The PDK used here is ASAP7 with modified .lib files: the timing, capacitance and power values were changed, while the .lef, .gds and wire RC files are unchanged. All results below are for the modified .lib, and differ from what the original PDK gives.

[config.mk]
export PLATFORM = asap7
export DESIGN_NAME = decrypt_host_master
export DESIGN_NICKNAME = d
export VERILOG_FILES = /design/src/rtl/decrypt_host_master.sv
export SDC_FILE = /design/constraint.sdc
export NUM_CORES = 1
export LEC_CHECK = 0
export BC_NLDM_LIB_FILES = /design/modified/asap7sc7p5t_AO_RVT_FF_nldm_211120.lib /design/modified/asap7sc7p5t_INVBUF_RVT_FF_nldm_220122.lib /design/modified/asap7sc7p5t_OA_RVT_FF_nldm_211120.lib /design/modified/asap7sc7p5t_SIMPLE_RVT_FF_nldm_211120.lib /design/modified/asap7sc7p5t_SEQ_RVT_FF_nldm_220123.lib
export BUFFER_PORTS_ARGS = -buffer_cell BUFx2_ASAP7_75t_R
export CAP_MARGIN = 10
export CORE_ASPECT_RATIO = 1.2
export CORE_MARGIN = 0.75
export CORE_UTILIZATION = 51
export CORNER = BC
export CTS_CLUSTER_SIZE = 8
export DETAILED_ROUTE_END_ITERATION = 16
export PLACE_DENSITY_LB_ADDON = 0.3
export SLEW_MARGIN = 20
export SYNTH_ARGS = -nofsm -noshare
export SYNTH_HDL_FRONTEND = slang
export SYNTH_SLANG_ARGS = --single-unit
[constraint.sdc]
# times in ps, capacitances in fF
create_clock -name clk -period 230 [get_ports clk]
set_clock_uncertainty 15 [all_clocks]
set_input_delay 46 -clock clk [delete_from_list [all_inputs] [get_ports clk]]
set_output_delay 46 -clock clk [all_outputs]
set_load 1 [all_outputs]
[src/rtl/decrypt_host_master.sv]
// Avalon-MM host that pushes a ciphertext block and key into the decrypt slave
// (8 writes), reads back the plaintext (4 reads) and aborts on waitrequest timeout.
module decrypt_host_master #(
  parameter int unsigned WAIT_LIMIT = 1024
) (
  input  logic         clk,
  input  logic         reset,
  input  logic         start,
  input  logic [127:0] data_in,
  input  logic [127:0] key_in,
  output logic         busy,
  output logic         done,
  output logic         error,
  output logic [127:0] data_out,
  output logic         address,
  output logic         write,
  output logic [31:0]  writedata,
  output logic         read,
  input  logic [31:0]  readdata,
  input  logic         waitrequest
);

  localparam int unsigned WCW = $clog2(WAIT_LIMIT + 1);

  typedef enum logic [1:0] {IDLE, WRITE, READ, FINISH} state_t;

  state_t             state, state_n;
  logic [2:0]         idx, idx_n;
  logic [WCW-1:0]     wait_cnt, wait_n;
  logic [7:0][31:0]   words, words_n;
  logic [95:0]        rbuf, rbuf_n;
  logic               address_n, write_n, read_n, busy_n, done_n, error_n;
  logic [31:0]        writedata_n;
  logic [127:0]       data_out_n;

  // State and all registered outputs
  always_ff @(posedge clk) begin
    if (reset) begin
      state     <= IDLE;
      idx       <= '0;
      wait_cnt  <= '0;
      words     <= '0;
      rbuf      <= '0;
      address   <= 1'b0;
      write     <= 1'b0;
      read      <= 1'b0;
      writedata <= '0;
      busy      <= 1'b0;
      done      <= 1'b0;
      error     <= 1'b0;
      data_out  <= '0;
    end else begin
      state     <= state_n;
      idx       <= idx_n;
      wait_cnt  <= wait_n;
      words     <= words_n;
      rbuf      <= rbuf_n;
      address   <= address_n;
      write     <= write_n;
      read      <= read_n;
      writedata <= writedata_n;
      busy      <= busy_n;
      done      <= done_n;
      error     <= error_n;
      data_out  <= data_out_n;
    end
  end

  // Next-state and next-output logic; bus signals hold while stalled
  always_comb begin
    state_n     = state;
    idx_n       = idx;
    wait_n      = wait_cnt;
    words_n     = words;
    rbuf_n      = rbuf;
    address_n   = address;
    write_n     = write;
    read_n      = read;
    writedata_n = writedata;
    busy_n      = busy;
    done_n      = 1'b0;
    error_n     = 1'b0;
    data_out_n  = data_out;

    case (state)
      IDLE: begin
        address_n   = 1'b0;
        write_n     = 1'b0;
        read_n      = 1'b0;
        writedata_n = '0;
        busy_n      = 1'b0;
        if (start) begin
          words_n     = {key_in, data_in};
          idx_n       = '0;
          wait_n      = '0;
          state_n     = WRITE;
          busy_n      = 1'b1;
          write_n     = 1'b1;
          address_n   = 1'b1;
          writedata_n = data_in[31:0];
        end
      end

      WRITE, READ: begin
        if (waitrequest) begin
          if (wait_cnt == WCW'(WAIT_LIMIT - 1)) begin
            // Slave stuck: drop the strobe and report the abort
            address_n   = 1'b0;
            write_n     = 1'b0;
            read_n      = 1'b0;
            writedata_n = '0;
            wait_n      = '0;
            state_n     = FINISH;
            done_n      = 1'b1;
            error_n     = 1'b1;
          end else begin
            wait_n = WCW'(wait_cnt + WCW'(1));
          end
        end else begin
          wait_n = '0;
          if (state == WRITE) begin
            if (idx == 3'd7) begin
              idx_n       = '0;
              state_n     = READ;
              write_n     = 1'b0;
              writedata_n = '0;
              read_n      = 1'b1;
              address_n   = 1'b0;
            end else begin
              idx_n       = 3'(idx + 3'd1);
              writedata_n = words[3'(idx + 3'd1)];
            end
          end else begin
            if (idx == 3'd3) begin
              data_out_n = {readdata, rbuf};
              idx_n      = '0;
              state_n    = FINISH;
              read_n     = 1'b0;
              address_n  = 1'b0;
              done_n     = 1'b1;
            end else begin
              // Shift in from the top so word 0 ends up least significant
              rbuf_n = {readdata, rbuf[95:32]};
              idx_n  = 3'(idx + 3'd1);
            end
          end
        end
      end

      FINISH: begin
        busy_n  = 1'b0;
        state_n = IDLE;
      end

      default: state_n = IDLE;
    endcase
  end

endmodule

[asap7_excerpts/config.mk]
# Excerpt of asap7/config.mk
# A value set with ?= is a default, which the design's own settings replace.
export DONT_USE_CELLS          = *x1p*_ASAP7* *xp*_ASAP7*
export DONT_USE_CELLS          += SDF* ICG*
export IO_PLACER_H             ?= M4
export IO_PLACER_V             ?= M5
export MIN_ROUTING_LAYER       ?= M2
export MIN_CLK_ROUTING_LAYER   ?= M4
export MAX_ROUTING_LAYER       ?= M7
[asap7_excerpts/tech.lef]
# Excerpt of asap7/lef/asap7_tech_1x_201209.lef
LAYER M1
  TYPE ROUTING ;
  DIRECTION VERTICAL ;
  PITCH 0.036 ;
  WIDTH 0.018 ;
END M1
LAYER M2
  TYPE ROUTING ;
  DIRECTION HORIZONTAL ;
  WIDTH 0.018 ;
  PITCH 0.045 0.036 ;
END M2
LAYER M3
  TYPE ROUTING ;
  DIRECTION VERTICAL ;
  PITCH 0.036 ;
  WIDTH 0.018 ;
END M3
LAYER M4
  TYPE ROUTING ;
  DIRECTION HORIZONTAL ;
  PITCH 0.048 ;
  WIDTH 0.024 ;
END M4
LAYER M5
  TYPE ROUTING ;
  DIRECTION VERTICAL ;
  PITCH 0.048 ;
  WIDTH 0.024 ;
END M5
LAYER M6
  TYPE ROUTING ;
  DIRECTION HORIZONTAL ;
  PITCH 0.064 ;
  WIDTH 0.032 ;
END M6
LAYER M7
  TYPE ROUTING ;
  DIRECTION VERTICAL ;
  PITCH 0.064 ;
  WIDTH 0.032 ;
  TYPE ROUTING ;
  DIRECTION VERTICAL ;
END M7
# Excerpt of asap7/lef/asap7sc7p5t_28_R_1x_220121a.lef
SITE asap7sc7p5t
  CLASS CORE ;
  SIZE 0.054 BY 0.270 ;
END asap7sc7p5t
[asap7_excerpts/setRC.tcl]
# Excerpt of asap7/setRC.tcl
# kohm/um and fF/um, for estimates until the routed wires are extracted.
set_layer_rc -layer M2 -resistance 4.62311E-02 -capacitance 1.84542E-01
set_layer_rc -layer M3 -resistance 3.63251E-02 -capacitance 1.53955E-01
set_layer_rc -layer M4 -resistance 2.03083E-02 -capacitance 1.89434E-01
set_layer_rc -layer M5 -resistance 1.93005E-02 -capacitance 1.71593E-01
set_layer_rc -layer M6 -resistance 1.18619E-02 -capacitance 1.76146E-01
set_layer_rc -layer M7 -resistance 1.25311E-02 -capacitance 1.47030E-01
set_wire_rc -signal -resistance 3.23151E-02 -capacitance 1.73323E-01
set_wire_rc -clock -resistance 5.13971E-02 -capacitance 1.44549E-01
[asap7_excerpts/modified/cells.lib]
/* modified .lib (not the original values) */
/* An excerpt, not the whole library; the values are the modified ones that the flow read. It holds,
   for a selection of cell families, the type with the most instances after synthesis of the first
   run. It also covers part of the worst setup path after synthesis of the first run. Some of that
   path's arcs have their delay table, with only the index points near the path's slews and loads.
   Where several tables fit an arc's edges, the slowest sets its delay; tables that set no delay on
   this path are left out. Further tables are examples, with their first few index points only.
   Units and nominal conditions, the same in each file, are given once. Other cells, attributes and
   tables are omitted. */
/* /design/modified/asap7sc7p5t_AO_RVT_FF_nldm_211120.lib (modified) */
library (asap7sc7p5t_AO_RVT_FF_nldm_211120) {
  delay_model : table_lookup;
  capacitive_load_unit (1,ff);
  leakage_power_unit : "1pW";
  time_unit : "1ps";
  voltage_unit : "1V";
  input_threshold_pct_fall : 50;
  input_threshold_pct_rise : 50;
  nom_voltage : 0.77;
  output_threshold_pct_fall : 50;
  output_threshold_pct_rise : 50;
  slew_lower_threshold_pct_fall : 10;
  slew_lower_threshold_pct_rise : 10;
  slew_upper_threshold_pct_fall : 90;
  slew_upper_threshold_pct_rise : 90;
  lu_table_template (delay_template_7x7_x1) {
    variable_1 : input_net_transition;
    variable_2 : total_output_net_capacitance;
  }
  cell (AO21x1_ASAP7_75t_R) {
    area : 0.08748;
    leakage_power () {
      value : 121.382;
    }
    pin (Y) {
      direction : output;
      function : "(A1 * A2) + (B)";
      timing () {
        related_pin : "A1";
        timing_sense : positive_unate;
        timing_type : combinational;
        cell_rise (delay_template_7x7_x1) {
          index_1 ("5, 10");
          index_2 ("0.72, 1.44, 2.88");
          values ( \
            "13.9052, 16.4704, 21.0651", \
            "14.8953, 17.4647, 22.0533" \
          );
        }
      }
    }
    pin (A1) {
      direction : input;
      capacitance : 0.954812;
    }
    pin (A2) {
      direction : input;
      capacitance : 0.976626;
    }
    pin (B) {
      direction : input;
      capacitance : 0.977073;
    }
  }
}
/* /design/modified/asap7sc7p5t_INVBUF_RVT_FF_nldm_220122.lib (modified) */
library (asap7sc7p5t_INVBUF_RVT_FF_nldm_211120) {
  lu_table_template (delay_template_7x7_x1) {
    variable_1 : input_net_transition;
    variable_2 : total_output_net_capacitance;
  }
  cell (BUFx2_ASAP7_75t_R) {
    area : 0.0729;
    leakage_power () {
      value : 149.603;
    }
    pin (Y) {
      direction : output;
      function : "A";
    }
    pin (A) {
      direction : input;
      capacitance : 0.865563;
    }
  }
  cell (BUFx3_ASAP7_75t_R) {
    area : 0.08748;
    pin (Y) {
      direction : output;
      function : "A";
      timing () {
        related_pin : "A";
        timing_sense : positive_unate;
        timing_type : combinational;
        cell_fall (delay_template_7x7_x1) {
          index_1 ("5, 10, 20, 40");
          index_2 ("5.76, 11.52, 23.04");
          values ( \
            "15.677, 20.2348, 28.8572", \
            "17.2049, 21.7645, 30.3999", \
            "20.1362, 24.708, 33.3364", \
            "24.7272, 29.3889, 38.0583" \
          );
        }
      }
    }
    pin (A) {
      direction : input;
      capacitance : 1.04027;
    }
  }
  cell (INVx1_ASAP7_75t_R) {
    area : 0.04374;
    leakage_power () {
      value : 72.7341;
    }
    pin (Y) {
      direction : output;
      function : "!A";
    }
    pin (A) {
      direction : input;
      capacitance : 0.793111;
    }
  }
  cell (INVx2_ASAP7_75t_R) {
    area : 0.05832;
    pin (Y) {
      direction : output;
      function : "!A";
      timing () {
        related_pin : "A";
        timing_sense : negative_unate;
        timing_type : combinational;
        cell_fall (delay_template_7x7_x1) {
          index_1 ("10, 20, 40, 80");
          index_2 ("2.88, 5.76, 11.52");
          values ( \
            "8.62429, 12.4954, 20.0415", \
            "11.0271, 15.8491, 23.5315", \
            "14.1431, 20.5816, 30.2226", \
            "17.8631, 26.4202, 39.5988" \
          );
        }
      }
    }
    pin (A) {
      direction : input;
      capacitance : 1.53172;
    }
  }
}
/* /design/modified/asap7sc7p5t_OA_RVT_FF_nldm_211120.lib (modified) */
library (asap7sc7p5t_OA_RVT_FF_nldm_211120) {
  lu_table_template (delay_template_7x7_x1) {
    variable_1 : input_net_transition;
    variable_2 : total_output_net_capacitance;
  }
  power_lut_template (power_template_7x7_x1) {
    variable_1 : input_transition_time;
    variable_2 : total_output_net_capacitance;
  }
  cell (OA211x2_ASAP7_75t_R) {
    area : 0.11664;
    leakage_power () {
      value : 243.911;
    }
    pin (Y) {
      direction : output;
      function : "(A1 * B * C) + (A2 * B * C)";
      timing () {
        related_pin : "B";
        timing_sense : positive_unate;
        timing_type : combinational;
        when : "(A1 * !A2 * C)";
        cell_rise (delay_template_7x7_x1) {
          index_1 ("10, 20");
          index_2 ("1.44, 2.88, 5.76");
          values ( \
            "16.3837, 18.6245, 22.3519", \
            "18.049, 20.2902, 24.0146" \
          );
        }
      }
      internal_power () {
        related_pin : "C";
        when : "(!A1 * A2 * B)";
        rise_power (power_template_7x7_x1) {
          index_1 ("5, 10, 20");
          index_2 ("1.44, 2.88, 5.76");
          values ( \
            "0.29992, 0.307761, 0.319828", \
            "0.297139, 0.304714, 0.316886", \
            "0.293687, 0.300086, 0.303819" \
          );
        }
      }
    }
    pin (A1) {
      direction : input;
      capacitance : 0.611518;
    }
    pin (A2) {
      direction : input;
      capacitance : 0.644573;
    }
    pin (B) {
      direction : input;
      capacitance : 0.493829;
    }
    pin (C) {
      direction : input;
      capacitance : 0.505405;
    }
  }
}
/* /design/modified/asap7sc7p5t_SIMPLE_RVT_FF_nldm_211120.lib (modified) */
library (asap7sc7p5t_SIMPLE_RVT_FF_nldm_250407) {
  lu_table_template (delay_template_7x7) {
    variable_1 : input_net_transition;
    variable_2 : total_output_net_capacitance;
  }
  power_lut_template (power_template_7x7) {
    variable_1 : input_transition_time;
    variable_2 : total_output_net_capacitance;
  }
  cell (AND2x2_ASAP7_75t_R) {
    area : 0.08748;
    cell_leakage_power : 180.037;
    leakage_power () {
      value : 180.037;
    }
    pin (Y) {
      direction : output;
      function : "(A * B)";
      timing () {
        related_pin : "A";
        timing_sense : positive_unate;
        timing_type : combinational;
        cell_rise (delay_template_7x7) {
          index_1 ("5, 10, 20");
          index_2 ("1.44, 2.88, 5.76");
          values ( \
            "12.9006, 15.1096, 18.9201", \
            "13.7617, 15.9686, 19.774", \
            "15.2984, 17.517, 21.3338" \
          );
        }
      }
    }
    pin (A) {
      direction : input;
      capacitance : 0.706909;
    }
    pin (B) {
      direction : input;
      capacitance : 0.721264;
    }
  }
  cell (NAND2x1_ASAP7_75t_R) {
    area : 0.08748;
    cell_leakage_power : 143.855;
    leakage_power () {
      value : 143.855;
    }
    pin (Y) {
      direction : output;
      function : "(!A) + (!B)";
      timing () {
        related_pin : "B";
        timing_sense : negative_unate;
        timing_type : combinational;
        cell_rise (delay_template_7x7) {
          index_1 ("20, 40, 80");
          index_2 ("0.72, 1.44");
          values ( \
            "11.2517, 14.3808", \
            "14.9293, 19.0288", \
            "20.4396, 25.8375" \
          );
        }
      }
      internal_power () {
        related_pin : "B";
        rise_power (power_template_7x7) {
          index_1 ("5, 10, 20");
          index_2 ("0.72, 1.44, 2.88");
          values ( \
            "0.274532, 0.300152, 0.323594", \
            "0.250389, 0.272617, 0.298472", \
            "0.241854, 0.255152, 0.272991" \
          );
        }
      }
    }
    pin (A) {
      direction : input;
      capacitance : 1.40267;
    }
    pin (B) {
      direction : input;
      capacitance : 1.40471;
    }
  }
  cell (NOR2x1_ASAP7_75t_R) {
    area : 0.08748;
    cell_leakage_power : 69.2681;
    leakage_power () {
      value : 69.2681;
    }
    pin (Y) {
      direction : output;
      function : "(!A * !B)";
      timing () {
        related_pin : "A";
        timing_sense : negative_unate;
        timing_type : combinational;
        cell_rise (delay_template_7x7) {
          index_1 ("5, 10");
          index_2 ("0.72, 1.44, 2.88");
          values ( \
            "6.93307, 8.86336, 12.6387", \
            "8.1784, 10.1703, 13.9646" \
          );
        }
      }
    }
    pin (A) {
      direction : input;
      capacitance : 1.25286;
    }
    pin (B) {
      direction : input;
      capacitance : 1.26982;
    }
  }
  cell (OR3x1_ASAP7_75t_R) {
    area : 0.08748;
    cell_leakage_power : 114.307;
    leakage_power () {
      value : 114.307;
    }
    pin (Y) {
      direction : output;
      function : "(A) + (B) + (C)";
      timing () {
        related_pin : "B";
        timing_sense : positive_unate;
        timing_type : combinational;
        cell_fall (delay_template_7x7) {
          index_1 ("20, 40");
          index_2 ("0.72, 1.44, 2.88");
          values ( \
            "26.745, 29.7863, 34.8583", \
            "30.9251, 34.0665, 39.3046" \
          );
        }
      }
    }
    pin (A) {
      direction : input;
      capacitance : 0.679843;
    }
    pin (B) {
      direction : input;
      capacitance : 0.637714;
    }
    pin (C) {
      direction : input;
      capacitance : 0.672119;
    }
  }
  cell (XNOR2x2_ASAP7_75t_R) {
    area : 0.16038;
    cell_leakage_power : 191.413;
    leakage_power () {
      value : 191.413;
    }
    pin (Y) {
      direction : output;
      function : "(A * B) + (!A * !B)";
      timing () {
        related_pin : "A";
        timing_sense : non_unate;
        timing_type : combinational;
        cell_rise (delay_template_7x7) {
          index_1 ("5, 10, 20");
          index_2 ("1.44, 2.88, 5.76");
          values ( \
            "20.5279, 22.7727, 26.8028", \
            "21.6718, 23.9219, 27.9479", \
            "23.6738, 25.921, 29.9574" \
          );
        }
      }
    }
    pin (A) {
      direction : input;
      capacitance : 1.22293;
    }
    pin (B) {
      direction : input;
      capacitance : 1.1462;
    }
  }
}
/* /design/modified/asap7sc7p5t_SEQ_RVT_FF_nldm_220123.lib (modified) */
library (asap7sc7p5t_SEQ_RVT_FF_nldm_220123) {
  lu_table_template (delay_template_7x7) {
    variable_1 : input_net_transition;
    variable_2 : total_output_net_capacitance;
  }
  power_lut_template (passive_power_template_7x1) {
    variable_1 : input_transition_time;
  }
  cell (DFFHQNx1_ASAP7_75t_R) {
    area : 0.2916;
    leakage_power () {
      value : 227.554;
    }
    pin (QN) {
      direction : output;
      function : "IQN";
      timing () {
        related_pin : "CLK";
        timing_sense : non_unate;
        timing_type : rising_edge;
        cell_rise (delay_template_7x7) {
          index_1 ("5, 10");
          index_2 ("5.76, 11.52, 23.04");
          values ( \
            "40.2866, 52.7341, 76.451", \
            "41.5033, 53.9609, 77.6689" \
          );
        }
      }
    }
    pin (CLK) {
      direction : input;
      capacitance : 0.798675;
      internal_power () {
        when : "(!D * !QN)";
        fall_power (passive_power_template_7x1) {
          index_1 ("5, 10, 20");
          values ( \
            "0.627747, 0.62268, 0.61817" \
          );
        }
      }
    }
    pin (D) {
      direction : input;
      capacitance : 0.950665;
    }
    ff (IQN,IQNN) {
      clocked_on : "CLK";
      next_state : "!D";
    }
  }
}
# results with the modified .lib
Cells and area after synthesis of the first run, for the excerpt's cell types

Cells by type:

| cell type        | number | area (sq um) |
|---|---|---|
| DFFHQNx1         | 506    | 147.550 |
| OA211x2          | 488    | 56.920 |
| NAND2x1          | 445    | 38.929 |
| INVx1            | 217    | 9.492 |
| BUFx2            | 203    | 14.799 |
| AO21x1           | 88     | 7.698 |
| OR3x1            | 71     | 6.211 |
| AND2x2           | 61     | 5.336 |
| BUFx3            | 12     | 1.050 |
| NOR2x1           | 10     | 0.875 |
| XNOR2x2          | 3      | 0.481 |
| INVx2            | 1      | 0.058 |
| other types (24) | 196    | 26.346 |
| all cells        | 2301   | 315.744 |

Worst setup path after synthesis of the first run, arc by arc

Ideal clock, no wire load.

Path kind: register to register
Clock arrival at the launching flip-flop: 0.0 ps

Arc by arc:

| cell type | timing arc | edges        | slew at the input (ps) | fanout | load capacitance (fF) | arc delay (ps) | output arrival (ps) |
|---|---|---|---|---|---|---|---|
| DFFHQNx1  | CLK -> QN  | rise -> rise | 0.0                    | 7      | 6.69                  | 41.1           | 41.1 |
| INVx2     | A -> Y     | rise -> fall | 36.8                   | 8      | 7.37                  | 22.4           | 63.5 |
| OR3x1     | B -> Y     | fall -> fall | 28.7                   | 1      | 0.87                  | 29.2           | 92.7 |
| BUFx2     | A -> Y     | fall -> fall | 11.8                   | 8      | 9.65                  | 25.0           | 117.7 |
| OR2x2     | B -> Y     | fall -> fall | 25.3                   | 3      | 2.77                  | 28.9           | 146.5 |
| BUFx3     | A -> Y     | fall -> fall | 13.9                   | 10     | 8.28                  | 20.3           | 166.9 |
| BUFx2     | A -> Y     | fall -> fall | 16.0                   | 10     | 14.05                 | 31.2           | 198.0 |
| NAND2x1   | B -> Y     | fall -> rise | 35.5                   | 1      | 0.49                  | 12.9           | 210.9 |
| OA211x2   | B -> Y     | rise -> rise | 14.1                   | 1      | 0.95                  | 16.3           | 227.2 |

Data arrival time: 227.2 ps
Required time: 203.2 ps
Path slack: -24.0 ps

# results with the modified .lib
==> impl_metrics.ini, run 1 <==
[critical_path]
start_kind = flip-flop
cp.required_ps = 279
cp.arrival_ps = 304
end_kind = flip-flop
cpLargestDelayFamily = simple AND/OR/NAND/NOR gates
reg2reg_setup_slack_ps = -25
path_cells = OR4x1, OR4x1, AO21x2, BUFx6f, BUFx12f, BUFx6f, AOI221x1
critPathKind = flip-flop to flip-flop
crit_slowest_cell = OR4x1
path_buf_inv = 3
cp_max_fo = 8
slowest_delay_ps = 45

[timing]
fin_crit_ps = 255.2
setup_viol = 221
max_freq_mhz = 3919
drv_slew = 0
setup_slack_ps = -25.18
worst_pin_slew_ps = 116.2
rsz0062_at_grt = true
max_slew_margin_pct = 63.69
period_share_pct = 110.9
finalHoldViolCount = 0

[clock_tree]
clock_latency_ps = 85
tritoncts = built
clockBufferDepth = 3
cts.sinks = 506
htree_levels = 3
clkTransAtPathRegs_ps = 10
cts-root-buf = BUFx8
cts_made_buffers = 73

[detailed_routing]
viasPerCell = 7.493
wl_m4_um = 1267
wl_um = 10110
vias = 29210
wl_m2_um = 3145
postRouteAntennaNets = 0
post_drt_wl_per_cell_um = 2.592
drc_errors = 0
drt_pre_antenna_iters = 4
first_iter_violations = 691
wl_m3_um = 5227

[die]
die_y_um = 28.76
pin_count = 458
die_area_um2 = 696.3
row_count = 100
start_util_pct = 51.56
die_w_um = 24.21
core_um2 = 612.4

[power]
ir_worst_vdd_mv = 12.01
power_frac_seq_pct = 29.3
p_int_mw = 10.25
power_density_nw_per_um2 = 35410
p_sw_share_pct = 36.50
switchingPower_mw = 5.890
p_total_mw = 16.14
p_clk_share_pct = 33.4
p_leak_nw = 558.3
p_comb_share_pct = 37.3

[logic_synthesis]
ys_types = 36
synth_area_leaders = DFFHQNx1 47%, OA211x2 18%, NAND2x1 12%, BUFx2 4.7%, INVx1 3.0%
synth_nets = 2593
syn_area_um2 = 315.7
synth-seq-cells = 506
synth_top_cell_by_area = DFFHQNx1
synth_top_area_share_pct = 46.73
synthesis.instances = 2301
yosysSeqAreaShare_pct = 46.73
syn_area_per_cell_um2 = 0.1372
yosysWarningCount = 1

[layout]
layout.nets = 3982
drive_above_1_share_pct = 60.42
synthToLayoutAreaGrowth_pct = 44.35
final_util_pct = 74.43
diodes = 0
fillers = 2284

[grt]
grt_overflow = 0
grt_max_degree = 75
grt_pass1_wl_um = 13570
track_usage_pct = 15.19
grt_pass1_vias = 25160

[placement]
io_buffers = 457
globalplace.congestion = 0.5916
dp_hpwl_um = 5933

[run]
maxCapViolCount = 0

[hold_path]
hold_path_class = primary input to flip-flop

[outcome]
failed_checks = negative setup slack
run_status = complete, but fails checks
## tightest hold or removal path, cell delays in order
cell	delay, ps
BUFx2	11
BUFx2	12
BUFx2	12
BUFx2	12
OA211x2	17
## cells by family (layout without fill, tap and decap cells)
logic type	after synthesis	count (layout)	share of synthesized area [%]
AO/OA/AOI/OAI	727	727	27.21
XOR/XNOR	6	6	0.3048
flip-flops	506	506	46.73
buffers and inverters	437	1835	8.303
AND/OR/NAND/NOR	625	625	17.45
## final cells by class
cell class | count | area (µm²) | share of cell area [%]
sequential | 506 | 147.6 | 32.39
multi-input combinational | 1358 | 142.7 | 31.31
timing repair buffer | 1533 | 124.8 | 27.38
clock buffer | 73 | 22.10 | 4.850
inverter | 218 | 9.667 | 2.121
tap | 200 | 5.832 | 1.280
clock inverter | 11 | 3.076 | 0.6750
## sequential cells by signal, indices dropped and copies added, names as in the netlist
register and cells:
address 1, busy 1, data_out 128, done 1, error 1, idx 3, rbuf 96, read 1
state 2, wait_cnt 11, words 228, write 1, writedata 32
## per-layer routing
layer	part of all wire, %	vias up	track usage (%)
M5	4.5	8	3.663
M6	0.079	2	0.08077
M2	31	15370	32.76
M3	52	2648	32.65
M4	13	455	4.505
M1	-	10730	-
M7	0.069	-	0.1040
## through the flow
| stage | worst slack, ps | hold slack [ps] | instances | area [µm²] | TNS (ps) |
|---|---|---|---|---|---|
| after CTS | -17.13 | -19.43 | 3591 | 427.5 | -496.7 |
| final | -25.18 | 1.062 | 3899 | 455.8 | -1708 |
| after floorplan | -15.26 | 21.31 | 2301 | 316.2 | -772.0 |
| after global placement | -23.03 | 23.31 | 2893 | 355.7 | -687.4 |
| after detailed placement | -26.53 | 23.93 | 2893 | 355.7 | -923.5 |
| after global routing | -26.99 | -1.422 | 3899 | 455.8 | -2221 |
## power groups by stage
stage	combinational [mW]	clock, mW	sequential (mW)
2_1_floorplan	4.07	0	4.68
3_3_place_gp	4.84	0	4.75
3_5_place_dp	4.88	0	4.75
4_1_cts	5.46	5.37	4.68
5_1_grt	6.15	5.52	4.75
6_report	6.02	5.39	4.72
## what timing repair did
item,in CTS,in global routing
hold buffers,599,271
cloned,4,20
hold endpoints to repair,329,242
pin swaps,5,19
gates resized for setup,35,97
setup buffers,11,17
endpoints found under the setup margin,206,316
## synthesized netlist by cell type
cell type / number
AND3x1: 12
AO221x1: 17
BUFx12f: 2
BUFx2: 203
XOR2x2: 3
BUFx6f: 2
OA211x2: 488
AO32x1: 8
AO21x1: 88
OAI22x1: 7
AND5x1: 1
OAI21x1: 12
OA22x2: 16
AOI221x1: 23
OR3x1: 71
AOI22x1: 5
DFFHQNx1: 506
AOI211x1: 5
AOI21x1: 39
AND2x2: 61
OA21x2: 10
INVx1: 217
XNOR2x2: 3
AO21x2: 1
OR5x1: 1
OA33x2: 5
OA222x2: 1
AND4x1: 8
AO22x1: 2
OR2x2: 8
INVx2: 1
OR4x1: 5
NOR2x2: 3
BUFx3: 12
NAND2x1: 445
NOR2x1: 10
## placed cells by master (no fill, tap or decap), drive strengths merged, types with 10 or more instances in the layout
cell type  instances
NOR2              13
BUF             1606
AND3              12
AO221             17
OA22              16
OAI21             12
OA211            488
OR3               71
INV              221
AOI221            23
AOI21             39
DFFHQN           506
AND2              61
NAND2            445
AO21              89
OA21              10
## worst paths after layout
check,cells past startpoint,to,from
setup reg to reg,7,writedata[5]$_SDFFE_PP0P_,wait_cnt[5]$_SDFFE_PP0P_
setup / recovery,7,writedata[5]$_SDFFE_PP0P_,wait_cnt[5]$_SDFFE_PP0P_
hold / removal,5,words[173]$_SDFFE_PP0P_,key_in[45]
hold reg to reg,2,wait_cnt[5]$_SDFFE_PP0P_,wait_cnt[5]$_SDFFE_PP0P_
No activity file was read; power rests on OpenSTA's default activity.
==> run 2, diff against run 1 <==
Settings changed: CORE_ASPECT_RATIO 1.2 to 1.25.
# results with the modified .lib
==> impl_metrics.ini, run 2 (synthesis gave the netlist of run 1 again) <==
[outcome]
run_status = complete, but fails checks
failed_checks = negative setup slack

[detailed_routing]
drt_pre_antenna_iters = 6
first_iter_violations = 771
post_drt_wl_per_cell_um = 2.582
postRouteAntennaNets = 0
drc_errors = 0
wl_um = 9957
vias = 29210
viasPerCell = 7.575

[power]
power_density_nw_per_um2 = 36380
p_leak_nw = 549.8
ir_worst_vdd_mv = 15.28
p_total_mw = 16.38

[hold_path]
min_path_cells = 5
hold_path_class = primary input to flip-flop

[critical_path]
cp.required_ps = 278
critPathKind = flip-flop to flip-flop
r2r.worst_path.cells = 7
cp.arrival_ps = 297
start_kind = flip-flop
end_kind = flip-flop
cp_max_fo = 5

[placement]
globalplace.congestion = 0.6009
post-place-cells = 2890
post-place-ws_ps = -20.18
io_buffers = 457
dp_hpwl_um = 5766

[layout]
synthToLayoutAreaGrowth_pct = 42.60
final_cell_mix = 1300 x BUFx2, 501 x DFFHQNx1, 488 x OA211x2, 436 x NAND2x1, 216 x INVx1
layout_commonest_cell = BUFx2
max_flop_register = words
fillers = 2306
finalNonFillerCells = 3856
reg_top3 = words: 228 flops, data_out: 128 flops, rbuf: 96 flops
layout.nets = 3937
drive_above_1_share_pct = 59.88
diodes = 0
largest_reg_flops = 228

[clock_tree]
cts.sinks = 506
clkTransAtPathRegs_ps = 10
htree_levels = 3
clockBufferDepth = 3
clock_latency_ps = 83
cts-root-buf = BUFx8
cts_made_buffers = 73
tritoncts = built

[grt]
grt_pass1_wl_um = 13440
track_usage_pct = 15.05
grt_pass1_vias = 25230
grt_overflow = 0
grt_max_degree = 106

[timing]
finalHoldViolCount = 0
worst_pin_slew_ps = 188.0
max_slew_margin_pct = 41.24
setup_viol = 50
drv_slew = 0
fin_hold_ws_ps = 2.515
rsz0062_at_grt = true
setup_slack_ps = -19.32
fin_crit_ps = 249.3
period_share_pct = 108.4
max_freq_mhz = 4011

[die]
start_util_pct = 51.53
core_um2 = 612.7
die_area_um2 = 696.5
die_y_um = 29.32
row_count = 102
die_w_um = 23.76
pin_count = 458

[run]
maxCapViolCount = 0
run 2: cell count changes in the layout (fill, tap and decap cells not counted), moves of 2 or more:
| cell | delta |
|---|---|
| AND2x2 | -2 |
| BUFx3 | -6 |
| BUFx6f | -12 |
| OR3x2 | +2 |
| BUFx4f | +2 |
| AND2x4 | +2 |
| CKINVDCx10 | -5 |
| BUFx12f | -8 |
| BUFx2 | -25 |
| BUFx16f | +3 |
| BUFx24 | +2 |
run 2: final cells by class:
class                      count  area [µm²]  share of cell area, %
multi-input combinational   1359       142.9                  31.73
tap                          204       5.949                  1.321
timing repair buffer        1487       120.0                  26.65
sequential                   506       147.6                  32.79
clock buffer                  75       22.74                  5.052
inverter                     218       9.681                  2.150
clock inverter                 7       1.371                 0.3044
run 2: timing repair:
action                     CTS  global route
cloned                       5            17
setup buffers                3            16
resized for setup           36            70
hold buffers               597           246
pin swaps                    7            16
hold endpoints to repair   326           157
setup endpoints to repair   50           169
run 2: stage by stage:
step / TNS, ps / area [µm²] / util, %
finish: -565.9 / 450.2 / 73.48
global route: -703.0 / 450.2 / 73.48
CTS: -468.1 / 425.6 / 69.47
detailed placement: -696.4 / 355.7 / 58.05
global placement: -522.8 / 355.7 / 58.05
floorplan: -772.0 / 316.2 / -
run 2: report_power, final:
part,total [mW],switching (mW),leakage (nW),internal (mW)
sequential,4.72,0.743,125,3.97
combinational,6.31,3.03,384,3.28
clock,5.36,2.13,40.9,3.23
run 2: metal layers:
metal  vias up  global-route usage, %  wire length [µm]
M1       10640                      -                 -
M2       15360                  32.17              3087
M3        2766                  31.91              5049
M4         442                  4.942              1335
M5           2                  4.260               483
M6           0                      0                 1
M7           -                      0                 0
run 2: worst paths after layout:
path	start	to	slack [ps]
setup / recovery	wait_cnt[3]$_SDFFE_PP0P_	writedata[1]$_SDFFE_PP0P_	-19
hold / removal	key_in[48]	words[176]$_SDFFE_PP0P_	3
setup reg to reg	wait_cnt[3]$_SDFFE_PP0P_	writedata[1]$_SDFFE_PP0P_	-19
hold reg to reg	rbuf[63]$_SDFFE_PP0P_	data_out[63]$_SDFFE_PP0P_	25
run 2: critical path, stage by stage, from the launching register on:
cell and delay, ps:
DFFHQNx1 30, OR4x1 44, OR4x1 40, AO21x2 32, BUFx6f 20, BUFx12f 16, BUFx12f 14, AOI221x1 14
==> run 3, diff against run 2 <==
Settings changed: ABC_AREA set to 1, ABC_CLOCK_PERIOD_IN_PS set to 230.
# results with the modified .lib
==> impl_metrics.ini, run 3 <==
[logic_synthesis]
syn_area_um2 = 333.6
synth_compound_area_share_pct = 28.19
yosysWarningCount = 1
syn_area_per_cell_um2 = 0.1287
async_flop_share_pct = 0
ys.flop_type = DFFHQNx1
synth_nets = 2883
synth_top_area_share_pct = 44.41
synth_adder_area_share_pct = 0
synth-seq-cells = 508
synth_comb_area_leader = compound AO/OA/AOI/OAI gates
yosys-top-cells-count = 508 x DFFHQNx1, 412 x INVx1, 410 x NAND2x1
synthXorXnorAreaFrac_pct = 0.2885
synth_area_leaders = DFFHQNx1 44%, OA211x2 12%, NAND2x1 11%, OA21x2 8.5%, INVx1 5.4%
synthesis.instances = 2591
yosysSeqAreaShare_pct = 44.41
ys_types = 29
synth_top_cell_by_area = DFFHQNx1
yosysMostFrequentCell = DFFHQNx1
synth-simple-area-share_pct = 16.56

[grt]
grt.m4_usage_pct = 4.190
grt_pass1_vias = 26620
m3_usage_pct = 31.94
grt_max_degree = 104
grt_pass1_wl_um = 13870
grt_overflow = 0
top_usage_layer = M3
gr-usage-m2_pct = 31.72
track_usage_pct = 14.90

[detailed_routing]
post_drt_wl_per_cell_um = 2.410
postRouteAntennaNets = 0
viasPerCell = 7.121
drc_errors = 0
first_iter_violations = 670
vias = 29940
drt_pre_antenna_iters = 6
wl_um = 10130

[die]
die_y_um = 30.09
die_area_um2 = 733.5
start_util_pct = 51.51
die_w_um = 24.38
row_count = 105
pin_count = 458
core_um2 = 647.6

[timing]
setup_viol = 52
worst_pin_slew_ps = 193.3
setup_tns_ps = -676.2
setup_slack_ps = -19.88
drv_slew = 0
fin_crit_ps = 249.9
finalHoldViolCount = 0
max_freq_mhz = 4002
period_share_pct = 108.6
rsz0062_at_grt = true
max_slew_margin_pct = 39.61

[placement]
post-place-ws_ps = 1.324
io_buffers = 457
globalplace.congestion = 0.5890
post-place-cells = 3175
dp_hpwl_um = 6190

[critical_path]
cp_max_fo = 103
r2r.worst_path.cells = 6
cp-endpoint = words[45]$_SDFFE_PP0P_
critPathKind = flip-flop to flip-flop
r2r_start = state[0]$_SDFFE_PP0P_
cp.arrival_ps = 305
end_kind = flip-flop
reg2reg_setup_slack_ps = -20
startpoint = state[0]$_SDFFE_PP0P_
start_kind = flip-flop
cp.required_ps = 285
rr_endpoint = words[45]$_SDFFE_PP0P_

[clock_tree]
clockBufferDepth = 3
cts.sinks = 508
tritoncts = built
cts_made_buffers = 73
cts-root-buf = BUFx8
clock_latency_ps = 82
clkTransAtPathRegs_ps = 11
htree_levels = 3

[power]
ir_worst_vdd_mv = 16.35
p_leak_nw = 573.2
power_density_nw_per_um2 = 35100

[layout]
final_cell_mix = 1394 x BUFx2, 503 x DFFHQNx1, 411 x INVx1, 409 x NAND2x1, 353 x OA211x2
drive_above_1_share_pct = 58.11
layout.nets = 4279
max_flop_register = words
multi_input_area_um2 = 150.6
layout_commonest_cell = BUFx2
fillers = 2688
reg_top3 = words: 230 flops, data_out: 128 flops, rbuf: 96 flops
finalNonFillerCells = 4204
seqCellArea_um2 = 148.2
synthToLayoutAreaGrowth_pct = 39.81
diodes = 0
largest_reg_flops = 230

[hold_path]
hold_path_class = primary input to flip-flop

[outcome]
run_status = complete, but fails checks
failed_checks = negative setup slack

[run]
maxCapViolCount = 0
==> run 3: worst min path at each step <==
stage / start / end / slack (ps) / cells after the start
final: data_in[115] / words[115]$_SDFFE_PP0P_ / 3 / 5
after global routing: key_in[59] / words[187]$_SDFFE_PP0P_ / -0.8 / 5
after CTS: readdata[1] / data_out[97]$_SDFFE_PP0P_ / -20 / 4
after detailed placement: wait_cnt[10]$_SDFFE_PP0P_ / wait_cnt[10]$_SDFFE_PP0P_ / 23 / 2
after global placement: wait_cnt[10]$_SDFFE_PP0P_ / wait_cnt[10]$_SDFFE_PP0P_ / 23 / 2
after floorplan: wait_cnt[10]$_SDFFE_PP0P_ / wait_cnt[10]$_SDFFE_PP0P_ / 21 / 2
==> run 3: cell families (layout without fill, tap and decap cells) <==
logic type / after synthesis / count (layout)
and+or+nand+nor: 614 / 614
AOI/OAI and AO/OA: 835 / 835
xor gates and xnor gates: 6 / 6
buffers and inverters: 628 / 2031
DFF: 508 / 508
==> run 3: stage by stage <==
stage / hold WS, ps / instance area (µm²) / power [mW] / util (%)
CTS: -19.56 / 444.3 / 15.91 / 68.61
detailed placement: 23.27 / 371.7 / 9.936 / 57.40
floorplan: 21.25 / 333.6 / 9.126 / -
finish: 3.350 / 466.4 / 16.37 / 72.02
global placement: 22.52 / 371.7 / 9.893 / 57.40
global route: -0.8343 / 466.4 / 16.68 / 72.02
==> run 3: repair_timing <==
item,4_1_cts,5_1_grt
endpoints found under the setup margin,2,237
cloned,0,3
setup buffers,1,7
endpoints found under the hold margin,334,242
hold buffers,653,283
gates resized for setup,1,15
pin swaps,1,17
==> run 3: cell type report <==
cell class,instances,share of cell area [%]
Multi-Input combinational cell,1455,32.29
Sequential cell,508,31.78
Timing Repair Buffer,1528,25.25
Clock buffer,74,4.808
Inverter,421,4.023
Tap cell,210,1.313
Clock inverter,8,0.5346
==> run 3: worst max-delay path: stages, from the launching register on <==
cell	delay, ps
DFFHQNx2	41
BUFx6f	18
AND3x4	21
BUFx24	24
OA21x2	34
OA21x2	10
BUFx2	13
==> run 3: routing by layer <==
layer	vias to the layer above	routed length, µm
M1	11250	-
M2	15750	3095
M3	2464	5199
M4	475	1287
M5	2	546
M6	0	1
M7	-	0
==> run 3: power breakdown <==
group	internal (mW)	switching [mW]
registers	3.99	0.583
logic	3.10	3.25
clock network	3.23	2.21
